### config.mk
export PLATFORM = ihp-sg13g2
export DESIGN_NAME = apb3_slot_mux_tmo
export DESIGN_NICKNAME = d
export VERILOG_FILES = /design/src/rtl/apb3_slot_mux_tmo.sv
export SDC_FILE = /design/constraint.sdc
export NUM_CORES = 1
export LEC_CHECK = 0
export ABC_AREA = 0
export BUFFER_PORTS_ARGS = -buffer_cell sg13g2_buf_2
export CAP_MARGIN = 25
export CORE_MARGIN = 20
export CORE_UTILIZATION = 44
export DETAILED_ROUTE_END_ITERATION = 8
export PLACE_DENSITY = 0.88
export SKIP_LAST_GASP = 1
export SLEW_MARGIN = 20
export SYNTH_ARGS = -nofsm -noshare
export SYNTH_HDL_FRONTEND = slang
export SYNTH_SLANG_ARGS = --single-unit
### constraint.sdc
create_clock -name PCLK -period 2.5 [get_ports PCLK]
set_input_delay 0.5 -clock PCLK [delete_from_list [all_inputs] [get_ports PCLK]]
set_output_delay 0.5 -clock PCLK [all_outputs]
set_load 0.01 [all_outputs]
### src/rtl/apb3_slot_mux_tmo.sv
// APB3 one-to-N slot decoder and response mux. A stalled slot is cut off
// after TMO_CYCLES access cycles with an error response. The first
// offending slot and a saturating event count are kept as sticky status.
module apb3_slot_mux_tmo #(
  parameter int unsigned APB_DWIDTH = 32,
  parameter int unsigned NUM_SLOTS  = 3,
  parameter logic [15:0] SLOT_EN    = 16'h0007,
  parameter int unsigned SLOT_LSB   = 16,
  parameter logic [15:0] TMO_CYCLES = 16'd255
) (
  input  logic                            PCLK,
  input  logic                            PRESET,
  input  logic                            PSEL,
  input  logic                            PENABLE,
  input  logic                            PWRITE,
  input  logic [31:0]                     PADDR,
  input  logic [APB_DWIDTH-1:0]           PWDATA,
  output logic [APB_DWIDTH-1:0]           PRDATA,
  output logic                            PREADY,
  output logic                            PSLVERR,
  output logic [NUM_SLOTS-1:0]            PSELS,
  output logic [31:0]                     PADDRS,
  output logic                            PENABLES,
  output logic                            PWRITES,
  output logic [APB_DWIDTH-1:0]           PWDATAS,
  input  logic [NUM_SLOTS*APB_DWIDTH-1:0] PRDATAS,
  input  logic [NUM_SLOTS-1:0]            PREADYS,
  input  logic [NUM_SLOTS-1:0]            PSLVERRS,
  input  logic                            TMO_CLR,
  output logic                            TMO_FLAG,
  output logic [3:0]                      TMO_SLOT,
  output logic [7:0]                      TMO_CNT
);

  typedef enum logic [1:0] {StIdle, StAccess, StTerm} state_e;

  // Keeps only the slot-local address bits below SLOT_LSB.
  localparam logic [31:0] LocalMask = (32'd1 << SLOT_LSB) - 32'd1;

  state_e      state_q, state_d;
  logic [15:0] wait_q, wait_d;
  logic        tmo_flag_q, tmo_flag_d;
  logic [3:0]  tmo_slot_q, tmo_slot_d;
  logic [7:0]  tmo_cnt_q, tmo_cnt_d;

  logic [3:0]            slot;
  logic                  mapped;
  logic                  slv_ready;
  logic                  slv_err;
  logic [APB_DWIDTH-1:0] slv_rdata;
  logic                  tmo_fire;

  assign slot     = PADDR[SLOT_LSB+3:SLOT_LSB];
  assign PADDRS   = PADDR & LocalMask;
  assign PWRITES  = PWRITE;
  assign PWDATAS  = PWDATA;
  assign PENABLES = PENABLE;

  // Slot decode and response select; the loop bound keeps every index inside NUM_SLOTS.
  always_comb begin
    mapped    = 1'b0;
    slv_ready = 1'b0;
    slv_err   = 1'b0;
    slv_rdata = '0;
    for (int unsigned i = 0; i < NUM_SLOTS; i++) begin
      if (slot == 4'(i)) begin
        mapped    = SLOT_EN[i];
        slv_ready = PREADYS[i];
        slv_err   = PSLVERRS[i];
        slv_rdata = PRDATAS[i*APB_DWIDTH +: APB_DWIDTH];
      end
    end
  end

  // A ready slave on the limit cycle wins over the timeout.
  assign tmo_fire = (TMO_CYCLES != 16'd0) && PSEL && PENABLE && (state_q == StAccess) &&
                    mapped && !slv_ready && (wait_q == TMO_CYCLES - 16'd1);

  // Per-slot select; never during the cut-off cycle or while in reset.
  always_comb begin
    PSELS = '0;
    for (int unsigned i = 0; i < NUM_SLOTS; i++) begin
      PSELS[i] = PSEL && mapped && (slot == 4'(i)) && (state_q != StTerm) && !PRESET;
    end
  end

  // Master-side response; reset forces the idle response.
  always_comb begin
    PRDATA  = '0;
    PREADY  = 1'b1;
    PSLVERR = 1'b0;
    if (!PRESET) begin
      unique case (state_q)
        StAccess: begin
          if (mapped) begin
            PRDATA  = slv_rdata;
            PREADY  = slv_ready;
            PSLVERR = slv_err;
          end else begin
            PSLVERR = 1'b1;
          end
        end
        StTerm:  PSLVERR = 1'b1;
        default: ;
      endcase
    end
  end

  // Next state, wait counter and sticky timeout status.
  always_comb begin
    state_d    = state_q;
    wait_d     = wait_q;
    tmo_flag_d = tmo_flag_q;
    tmo_slot_d = tmo_slot_q;
    tmo_cnt_d  = tmo_cnt_q;

    unique case (state_q)
      StIdle:   if (PSEL && !PENABLE) state_d = StAccess;
      StAccess: begin
        if (tmo_fire)    state_d = StTerm;
        else if (PREADY) state_d = StIdle;
      end
      StTerm:   state_d = StIdle;
      default:  state_d = StIdle;
    endcase
    if (!PSEL) state_d = StIdle;

    if (state_q == StIdle && state_d == StAccess) begin
      wait_d = '0;
    end else if (state_q == StAccess && PENABLE && mapped && !slv_ready &&
                 wait_q != 16'hFFFF) begin
      wait_d = wait_q + 16'd1;
    end

    if (tmo_fire) begin
      tmo_flag_d = 1'b1;
      if (TMO_CLR) begin
        tmo_cnt_d  = 8'd1;
        tmo_slot_d = slot;
      end else begin
        if (tmo_cnt_q != 8'hFF) tmo_cnt_d = tmo_cnt_q + 8'd1;
        if (!tmo_flag_q)        tmo_slot_d = slot;
      end
    end else if (TMO_CLR) begin
      tmo_flag_d = 1'b0;
      tmo_slot_d = '0;
      tmo_cnt_d  = '0;
    end
  end

  // State and status registers with synchronous reset.
  always_ff @(posedge PCLK) begin
    if (PRESET) begin
      state_q    <= StIdle;
      wait_q     <= '0;
      tmo_flag_q <= 1'b0;
      tmo_slot_q <= '0;
      tmo_cnt_q  <= '0;
    end else begin
      state_q    <= state_d;
      wait_q     <= wait_d;
      tmo_flag_q <= tmo_flag_d;
      tmo_slot_q <= tmo_slot_d;
      tmo_cnt_q  <= tmo_cnt_d;
    end
  end

  assign TMO_FLAG = tmo_flag_q;
  assign TMO_SLOT = tmo_slot_q;
  assign TMO_CNT  = tmo_cnt_q;

endmodule

==> flow_summary.ini, run 1 <==
[sta]
setup_viol = 0
finalCriticalPeriod_ns = 2.12
finClkSkew_ns = 0.00740
final_hold_viol_count = 0
min_period_over_period_pct = 85.0
worstMarginPinSlew_ns = 0.350
fmax_ghz = 0.471
slew_headroom_pct = 86.1
drv_fanout = 0
slew_violations = 0
fin_setup_tns_ns = 0
rsz0062_at_grt = no

[setup_path]
worst_path_max_delay_cell = buf_1
r2r_end = wait_q[11]
arrival_ns = 1.62
critPathMaxFanout = 8
path_class = in2out
crit_path_end_kind = output port
setup.worst_path.end = PRDATA[3]
cpMostUsedCell = buf_2
crit_path_start = PADDR[16]
max_stage_delay_ns = 0.24
critical_path.cell_chain = buf_2, buf_2, buf_2, buf_1, mux2_1, a22oi_1, nor2_1, buf_2
cp.required_ns = 2.00
critical-path-top-delay-family = buffers and inverters
r2r_slack_ns = 1.09
start_kind = input pin
timing.rr.start = state_q[0]
path_depth = 8
worst-path-buf-inv = 5
ff2ff_path_depth = 5

[placement]
place_hpwl_um = 14000
gp_congestion = 0.590
numPortBuffers = 159

[floorplan]
io_pins = 288
initial_core_util_pct = 46.6
dieArea_sq_mm = 0.0218
coreArea_sq_mm = 0.0110
fp.dieH_um = 148
rows = 27
tap_cells = 0
die_w_um = 148

[synth]
synth_cell_type_count = 29
netlist_area_sq_mm = 0.00511
synth_area_per_cell_sq_um = 12.5
yosysWarnings = 1
synthCells = 408
yosysSeqAreaShare_pct = 27.8
ys_seq_elements = 29

[grt]
grt_pass1_wl_um = 23200
grt_pass1_vias = 3154
grt_overflow_total = 0
antenna_found_initial = 0
grt_max_degree = 9
grt_use_total_pct = 9.87

[final_layout]
layout_commonest_cell = buf_2
antenna_cells = 0
final_cell_mix = buf_2, nor2_1, mux2_1, a22oi_1
final_core_util_pct = 60.0
area_growth_pct = 28.7
drive_gt1_share_pct = 30.8
nets = 733

[pwr]
leakage_nw = 304
power_density_mw_per_mm2 = 161
peakVddDrop_mv = 1.41
power_w = 0.00106

[clock_tree]
cts_tree = built
insertion_delay_ns = 0.23
cts_sinks = 29
cts_setup_buffers = 0
cts-hold-fix-buffers = 0
numCtsBuffers = 9
path_clk_slew_ns = 0.04
clk_path_buf_depth = 2
h-tree-depth = 3
cts_root_buf = buf_4
cts-resized-gates = 0

[drt]
routed_via_density = 5.97
drt-initial-drc-count = 203
totalWireLength_um = 16200
wire_per_inst_um = 28.8
vias = 3355
drc_errors = 0
firstDrtPassIters = 4
ant_nets = 0

[run_status]
run_status = completed

[flow_run]
maxCapViolCount = 0

[min_path]
min_path_type = reg2reg
area by class of cell:
class / count / area [sq um]
Clock buffer: 9 / 131
Clock inverter: 3 / 16.3
Fill cell: 628 / 4390
Inverter: 13 / 70.8
Multi-Input combinational cell: 275 / 2960
Sequential cell: 29 / 1420
Tie cell: 47 / 341
Timing Repair Buffer: 186 / 1640
state kept, by name (all words and copies together), names as in the netlist:
| register | cells |
|---|---|
| TMO_CNT | 8 |
| TMO_FLAG | 1 |
| TMO_SLOT | 2 |
| wait_q | 16 |
| state_q | 2 |
kinds of logic after synthesis:
| logic type | after synthesis | synth area share (%) |
|---|---|---|
| muxes | 41 | 14.6 |
| buffers and inverters | 102 | 14.1 |
| and+or+nand+nor | 169 | 30.2 |
| other | 2 | 0.284 |
| xor gates and xnor gates | 1 | 0.284 |
| AOI/OAI and AO/OA | 64 | 12.9 |
| DFF | 29 | 27.8 |
metrics by stage:
stage               area, sq um  std cells  hold slack (ns)  setup slack, ns
floorplan                  5440        453            0.301            0.745
global placement           6440        550            0.310            0.429
detailed placement         6440        550            0.322            0.374
CTS                        6580        562            0.333            0.372
global route               6580        562            0.367            0.255
finish                     6580        562            0.331            0.376
power breakdown:
| part | switching (W) | internal (W) | total (W) |
|---|---|---|---|
| clock | 0.000119 | 0.000135 | 0.000254 |
| combinational | 0.0000840 | 0.0000917 | 0.000176 |
| sequential | 0.000000350 | 0.000628 | 0.000628 |
synthesized netlist by cell type, drive strengths merged:
library cell | number | share of area [%]
nand3 | 11 | 2.0
a21oi | 18 | 3.2
dfrbpq | 29 | 28
tiehi | 1 | 0.14
inv | 13 | 1.4
a221oi | 3 | 0.85
and3 | 3 | 0.75
and2 | 13 | 2.3
a21o | 1 | 0.25
nor4 | 7 | 1.7
mux2 | 41 | 15
nor2b | 7 | 1.2
nor3 | 13 | 2.4
or3 | 5 | 1.2
and4 | 9 | 2.6
nand2b | 6 | 1.1
o21ai | 10 | 1.8
tielo | 1 | 0.14
or2 | 2 | 0.35
a22oi | 32 | 6.8
buf | 89 | 13
xnor2 | 1 | 0.28
nor2 | 56 | 8.0
nand4 | 17 | 3.6
or4 | 1 | 0.28
nand2 | 19 | 2.7
tightest hold or removal path: stages, from the launching register on:
cell and delay [ns]:
dfrbpq_1 0.19, inv_1 0.05, a21oi_1 0.06
worst min-delay path by stage:
stage	to	slack, ns	depth (start not counted)	from
after global placement	TMO_CNT[7]	0.31	2	TMO_CNT[7]
after CTS	TMO_CNT[7]	0.33	2	TMO_CNT[7]
after detailed placement	TMO_CNT[7]	0.32	2	TMO_CNT[7]
after floorplan	wait_q[15]	0.30	2	wait_q[15]
after global routing	wait_q[7]	0.37	2	wait_q[7]
final	TMO_CNT[7]	0.33	2	TMO_CNT[7]
metal layers:
| layer | global-route usage [%] | vias up | wire, um |
|---|---|---|---|
| Metal1 | - | 1656 | - |
| Metal2 | 25.7 | 1536 | 8440 |
| Metal3 | 14.7 | 163 | 6780 |
| Metal4 | 0.492 | 0 | 978 |
| Metal5 | 0 | - | 0 |
(Power assumes the default switching activity.)
==> run 2, diff against run 1 <==
Settings changed: CORE_UTILIZATION 44 to 37, PLACE_DENSITY 0.88 to 0.79.
Clock period 2.5 ns to 1.8 ns, I/O delays scaled along.
==> run 2 against run 1 <==
Clock-buffer cell count did not move. Critical endpoint is now PRDATA[5]. Highest routed layer unchanged. Cell count rose by 1.4%. Hold slack got worse by 0.0069 ns.
==> flow_summary.ini, run 2 (synthesis gave the netlist of run 1 again) <==
[run_status]
run_status = completed

[setup_path]
crit_path_end_kind = output port
r2r_slack_ns = 0.39
worst_path_max_delay_cell = buf_1
arrival_ns = 1.35
critical_path.cell_chain = buf_2, buf_1, buf_1, mux2_1, a22oi_1, nor2_1, buf_2
path_class = in2out
start_kind = input pin
critical-path-top-delay-family = buffers and inverters
max_stage_delay_ns = 0.25
worst-path-buf-inv = 4
critPathMaxFanout = 8
cp.required_ns = 1.44

[final_layout]
nets = 741
regArea_sq_mm = 0.00142
area_growth_pct = 30.2
final_cell_mix = buf_2, nor2_1, mux2_1, buf_1, a22oi_1
fillerInstances = 838
drive_gt1_share_pct = 30.4
layout_commonest_cell = buf_2
multi_input_area_sq_mm = 0.00297
largest_reg_flops = 16
antenna_cells = 0
regMostFlops = wait_q

[clock_tree]
numCtsBuffers = 9
cts_root_buf = buf_4
insertion_delay_ns = 0.22
cts_setup_buffers = 0
clk_path_buf_depth = 2
cts-hold-fix-buffers = 0
cts_tree = built
path_clk_slew_ns = 0.04
h-tree-depth = 3
cts_sinks = 29
cts-resized-gates = 0

[floorplan]
coreArea_sq_mm = 0.0133
fp.dieH_um = 158
tap_cells = 0
initial_core_util_pct = 38.5
die_w_um = 158
io_pins = 288
dieArea_sq_mm = 0.0248
rows = 30

[min_path]
min_path_type = in2reg

[sta]
whs_ns = 0.324
rsz0062_at_grt = no
finClkSkew_ns = 0.00772
drv_fanout = 0
fin_setup_tns_ns = 0
worstMarginPinSlew_ns = 0.303
finalCriticalPeriod_ns = 1.71
slew_headroom_pct = 87.9
fmax_ghz = 0.585
slew_violations = 0
final_hold_viol_count = 0
min_period_over_period_pct = 94.9
setup_viol = 0

[grt]
antenna_found_initial = 0
grt_overflow_total = 0
grt_pass1_wl_um = 23300
grt_max_degree = 9
grt_use_total_pct = 8.40
grt_pass1_vias = 3282

[placement]
place_hpwl_um = 14100
numPortBuffers = 159
gp_congestion = 0.486

[drt]
wire_per_inst_um = 28.2
drc_errors = 0
vias = 3318
routed_via_density = 5.82
drt-initial-drc-count = 141
ant_nets = 0
totalWireLength_um = 16100
firstDrtPassIters = 4

[pwr]
power_density_mw_per_mm2 = 220
peakVddDrop_mv = 3.28
leakage_nw = 440

[flow_run]
maxCapViolCount = 0
[run 2: cell types whose count changed in the layout (fill, tap and decap cells not counted)]
cell     previous run  this run
nor2b_1             7         6
buf_8               0         1
nand2_1            19        18
nand2_2             0         1
buf_1              24        34
buf_2             162       159
nor2b_2             0         1
[run 2: worst paths after layout]
check / cells past startpoint / from / end
hold / removal: 3 / PSEL / state_q[0]
hold reg to reg: 2 / TMO_CNT[3] / TMO_CNT[3]
setup reg to reg: 6 / state_q[0] / TMO_CNT[1]
setup / recovery: 7 / PADDR[16] / PRDATA[5]
[run 2: per-stage QoR]
| stage | instances | util, % | worst slack [ns] | power (W) | instance area [sq um] |
|---|---|---|---|---|---|
| 3_5_place_dp | 558 | 49.0 | 0.0920 | 0.00112 | 6500 |
| 4_1_cts | 570 | 50.1 | 0.0923 | 0.00147 | 6650 |
| 3_3_place_gp | 558 | 49.0 | 0.104 | 0.00111 | 6500 |
| 2_1_floorplan | 453 | - | 0.325 | 0.00105 | 5440 |
| 6_report | 570 | 50.1 | 0.0921 | 0.00146 | 6660 |
| 5_1_grt | 570 | 50.1 | 0.0235 | 0.00152 | 6660 |
[run 2: power by group]
| group | total [W] | internal [W] | switching [W] |
|---|---|---|---|
| combinational | 0.000246 | 0.000130 | 0.000116 |
| clock | 0.000345 | 0.000187 | 0.000158 |
| sequential | 0.000872 | 0.000872 | 0.000000467 |
[run 2: layout make-up]
cell class                 instances  share of cell area (%)
timing repair buffer             194                    25.7
inverter                          13                    1.06
clock inverter                     3                   0.245
clock buffer                       9                    1.96
multi-input combinational        275                    44.6
sequential                        29                    21.3
tie                               47                    5.12
[run 2: tightest hold or removal path, cell delays in order]
cell and delay [ns]:
buf_2 0.08, nand2_1 0.04, a21oi_1 0.03
[run 2: metal layers]
metal   vias to the layer above  wire (um)  track usage [%]
Metal1                     1679          -                -
Metal2                     1541       8360             21.4
Metal3                       98       7110             13.1
Metal4                        0        623            0.149
Metal5                        -          0                0
==> run 3, diff against run 2 <==
Settings changed: CORE_ASPECT_RATIO set to 1.75.
==> run 3 against run 2 <==
Via count increased by 4.3%. Hold slack got worse by 0.0079 ns. Wire length decreased by 0.42%. Utilization increased by 0.24 points. Sequential share of layout area decreased by 0.22 points. Setup slack improved by 0.057 ns. Clock skew decreased by 0.0054 ns. Sequential cell count unchanged. Critical endpoint is now PRDATA[4]. Global-route usage decreased by 0.27 points. First-iteration DRC count increased by 45%.
==> flow_summary.ini, run 3 (synthesis gave the netlist of run 1 again) <==
[run_status]
run_status = completed

[min_path]
min-delay-start = TMO_CNT[7]
min_path_type = reg2reg
hold_end = TMO_CNT[7]
hold_depth = 2

[flow_run]
maxCapViolCount = 0

[grt]
grt_max_degree = 9
grt_overflow_total = 0
grt_use_total_pct = 8.13
grt_pass1_vias = 3104
antenna_found_initial = 0
grt_pass1_wl_um = 22600

[sta]
slew_headroom_pct = 85.9
finalCriticalPeriod_ns = 1.65
finClkSkew_ns = 0.00231
rsz0062_at_grt = no
fin_setup_tns_ns = 0
setup_viol = 0
slew_violations = 0
fin_ws_ns = 0.149
fmax_ghz = 0.606
min_period_over_period_pct = 91.7
worstMarginPinSlew_ns = 0.352
final_hold_viol_count = 0
drv_fanout = 0

[final_layout]
largest_reg_flops = 16
layout_commonest_cell = buf_2
nets = 741
regMostFlops = wait_q
drive_gt1_share_pct = 30.7
antenna_cells = 0
fillerInstances = 823
final_cell_mix = buf_2, nor2_1, mux2_1, a22oi_1, buf_1
final_core_util_pct = 50.4
area_growth_pct = 31.6

[floorplan]
tap_cells = 0
io_pins = 288
dieArea_sq_mm = 0.0252
rows = 40
initial_core_util_pct = 38.3
coreArea_sq_mm = 0.0134
die_w_um = 129
fp.dieH_um = 196

[drt]
routed_via_density = 6.07
firstDrtPassIters = 4
drc_errors = 0
totalWireLength_um = 16000
wire_per_inst_um = 28.1
ant_nets = 0
vias = 3460
drt-initial-drc-count = 204

[pwr]
power_density_mw_per_mm2 = 250
leakage_nw = 445
peakVddDrop_mv = 2.08

[placement]
gp_congestion = 0.513
dpl_worst_slack_ns = 0.157
numPortBuffers = 159
place_hpwl_um = 14100

[clock_tree]
insertion_delay_ns = 0.17
clk_path_buf_depth = 2
cts_root_buf = buf_8
cts-resized-gates = 0
cts_sinks = 29
cts_setup_buffers = 0
numCtsBuffers = 9
cts_tree = built
path_clk_slew_ns = 0.02
h-tree-depth = 3
cts-hold-fix-buffers = 0

[setup_path]
r2r_slack_ns = 0.39
arrival_ns = 1.29
path_class = reg2out
critPathMaxFanout = 8
ff2ff_path_depth = 4
cp.required_ns = 1.44
start_kind = flop
critical-path-top-delay-family = simple AND/OR/NAND/NOR gates
critical_path.cell_chain = nor2b_1, and2_1, nand2_1, buf_1, nor2_1, buf_2
worst_path_max_delay_cell = nand2_1
worst-path-buf-inv = 2
timing.rr.start = wait_q[0]
max_stage_delay_ns = 0.22
r2r_end = TMO_CNT[1]
crit_path_end_kind = output port
run 3: layout make-up:
type                            count  area [sq um]  share of cell area, %
Inverter                           13          70.8                   1.05
Clock inverter                      3          16.3                  0.243
Clock buffer                        9           212                   3.16
Timing Repair Buffer              194          1700                   25.3
Sequential cell                    29          1420                   21.1
Multi-Input combinational cell    275          2960                   44.0
Tie cell                           47           341                   5.07
run 3: stage by stage:
step / std cells / cell area, sq um / power, W / hold WS [ns]
2_1_floorplan: 453 / 5440 / 0.00105 / 0.301
3_3_place_gp: 558 / 6500 / 0.00111 / 0.312
3_5_place_dp: 558 / 6500 / 0.00112 / 0.316
4_1_cts: 570 / 6720 / 0.00168 / 0.323
5_1_grt: 570 / 6730 / 0.00173 / 0.345
6_report: 570 / 6730 / 0.00168 / 0.316
run 3: tightest hold or removal path: cells and delay by family, from the launching register on:
| family | cells | cell delay, ns |
|---|---|---|
| flip-flops | 1 | 0.18 |
| AO/OA/AOI/OAI | 1 | 0.05 |
| buffers and inverters | 1 | 0.04 |
run 3: report_power, final:
group | switching (W) | internal [W]
sequential | 0.000000433 | 0.000874
combinational | 0.000115 | 0.000129
clock | 0.000189 | 0.000371
run 3: per-layer routing:
layer	routed length [um]	GRT usage (%)
Metal5	18	0
Metal4	1370	1.02
Metal2	7650	21.2
Metal3	6980	11.3
run 3: how the worst max path moves through the flow:
stage                     startpoint          to  slack (ns)  depth (start not counted)
after floorplan            PADDR[16]  PRDATA[21]        0.32                          5
after global placement     PADDR[17]  PRDATA[20]        0.18                          6
after detailed placement   PADDR[17]   PRDATA[4]        0.16                          6
after CTS                 state_q[0]   PRDATA[4]        0.14                          6
after global routing      state_q[0]   PRDATA[4]        0.03                          6
final                     state_q[0]   PRDATA[4]        0.15                          6
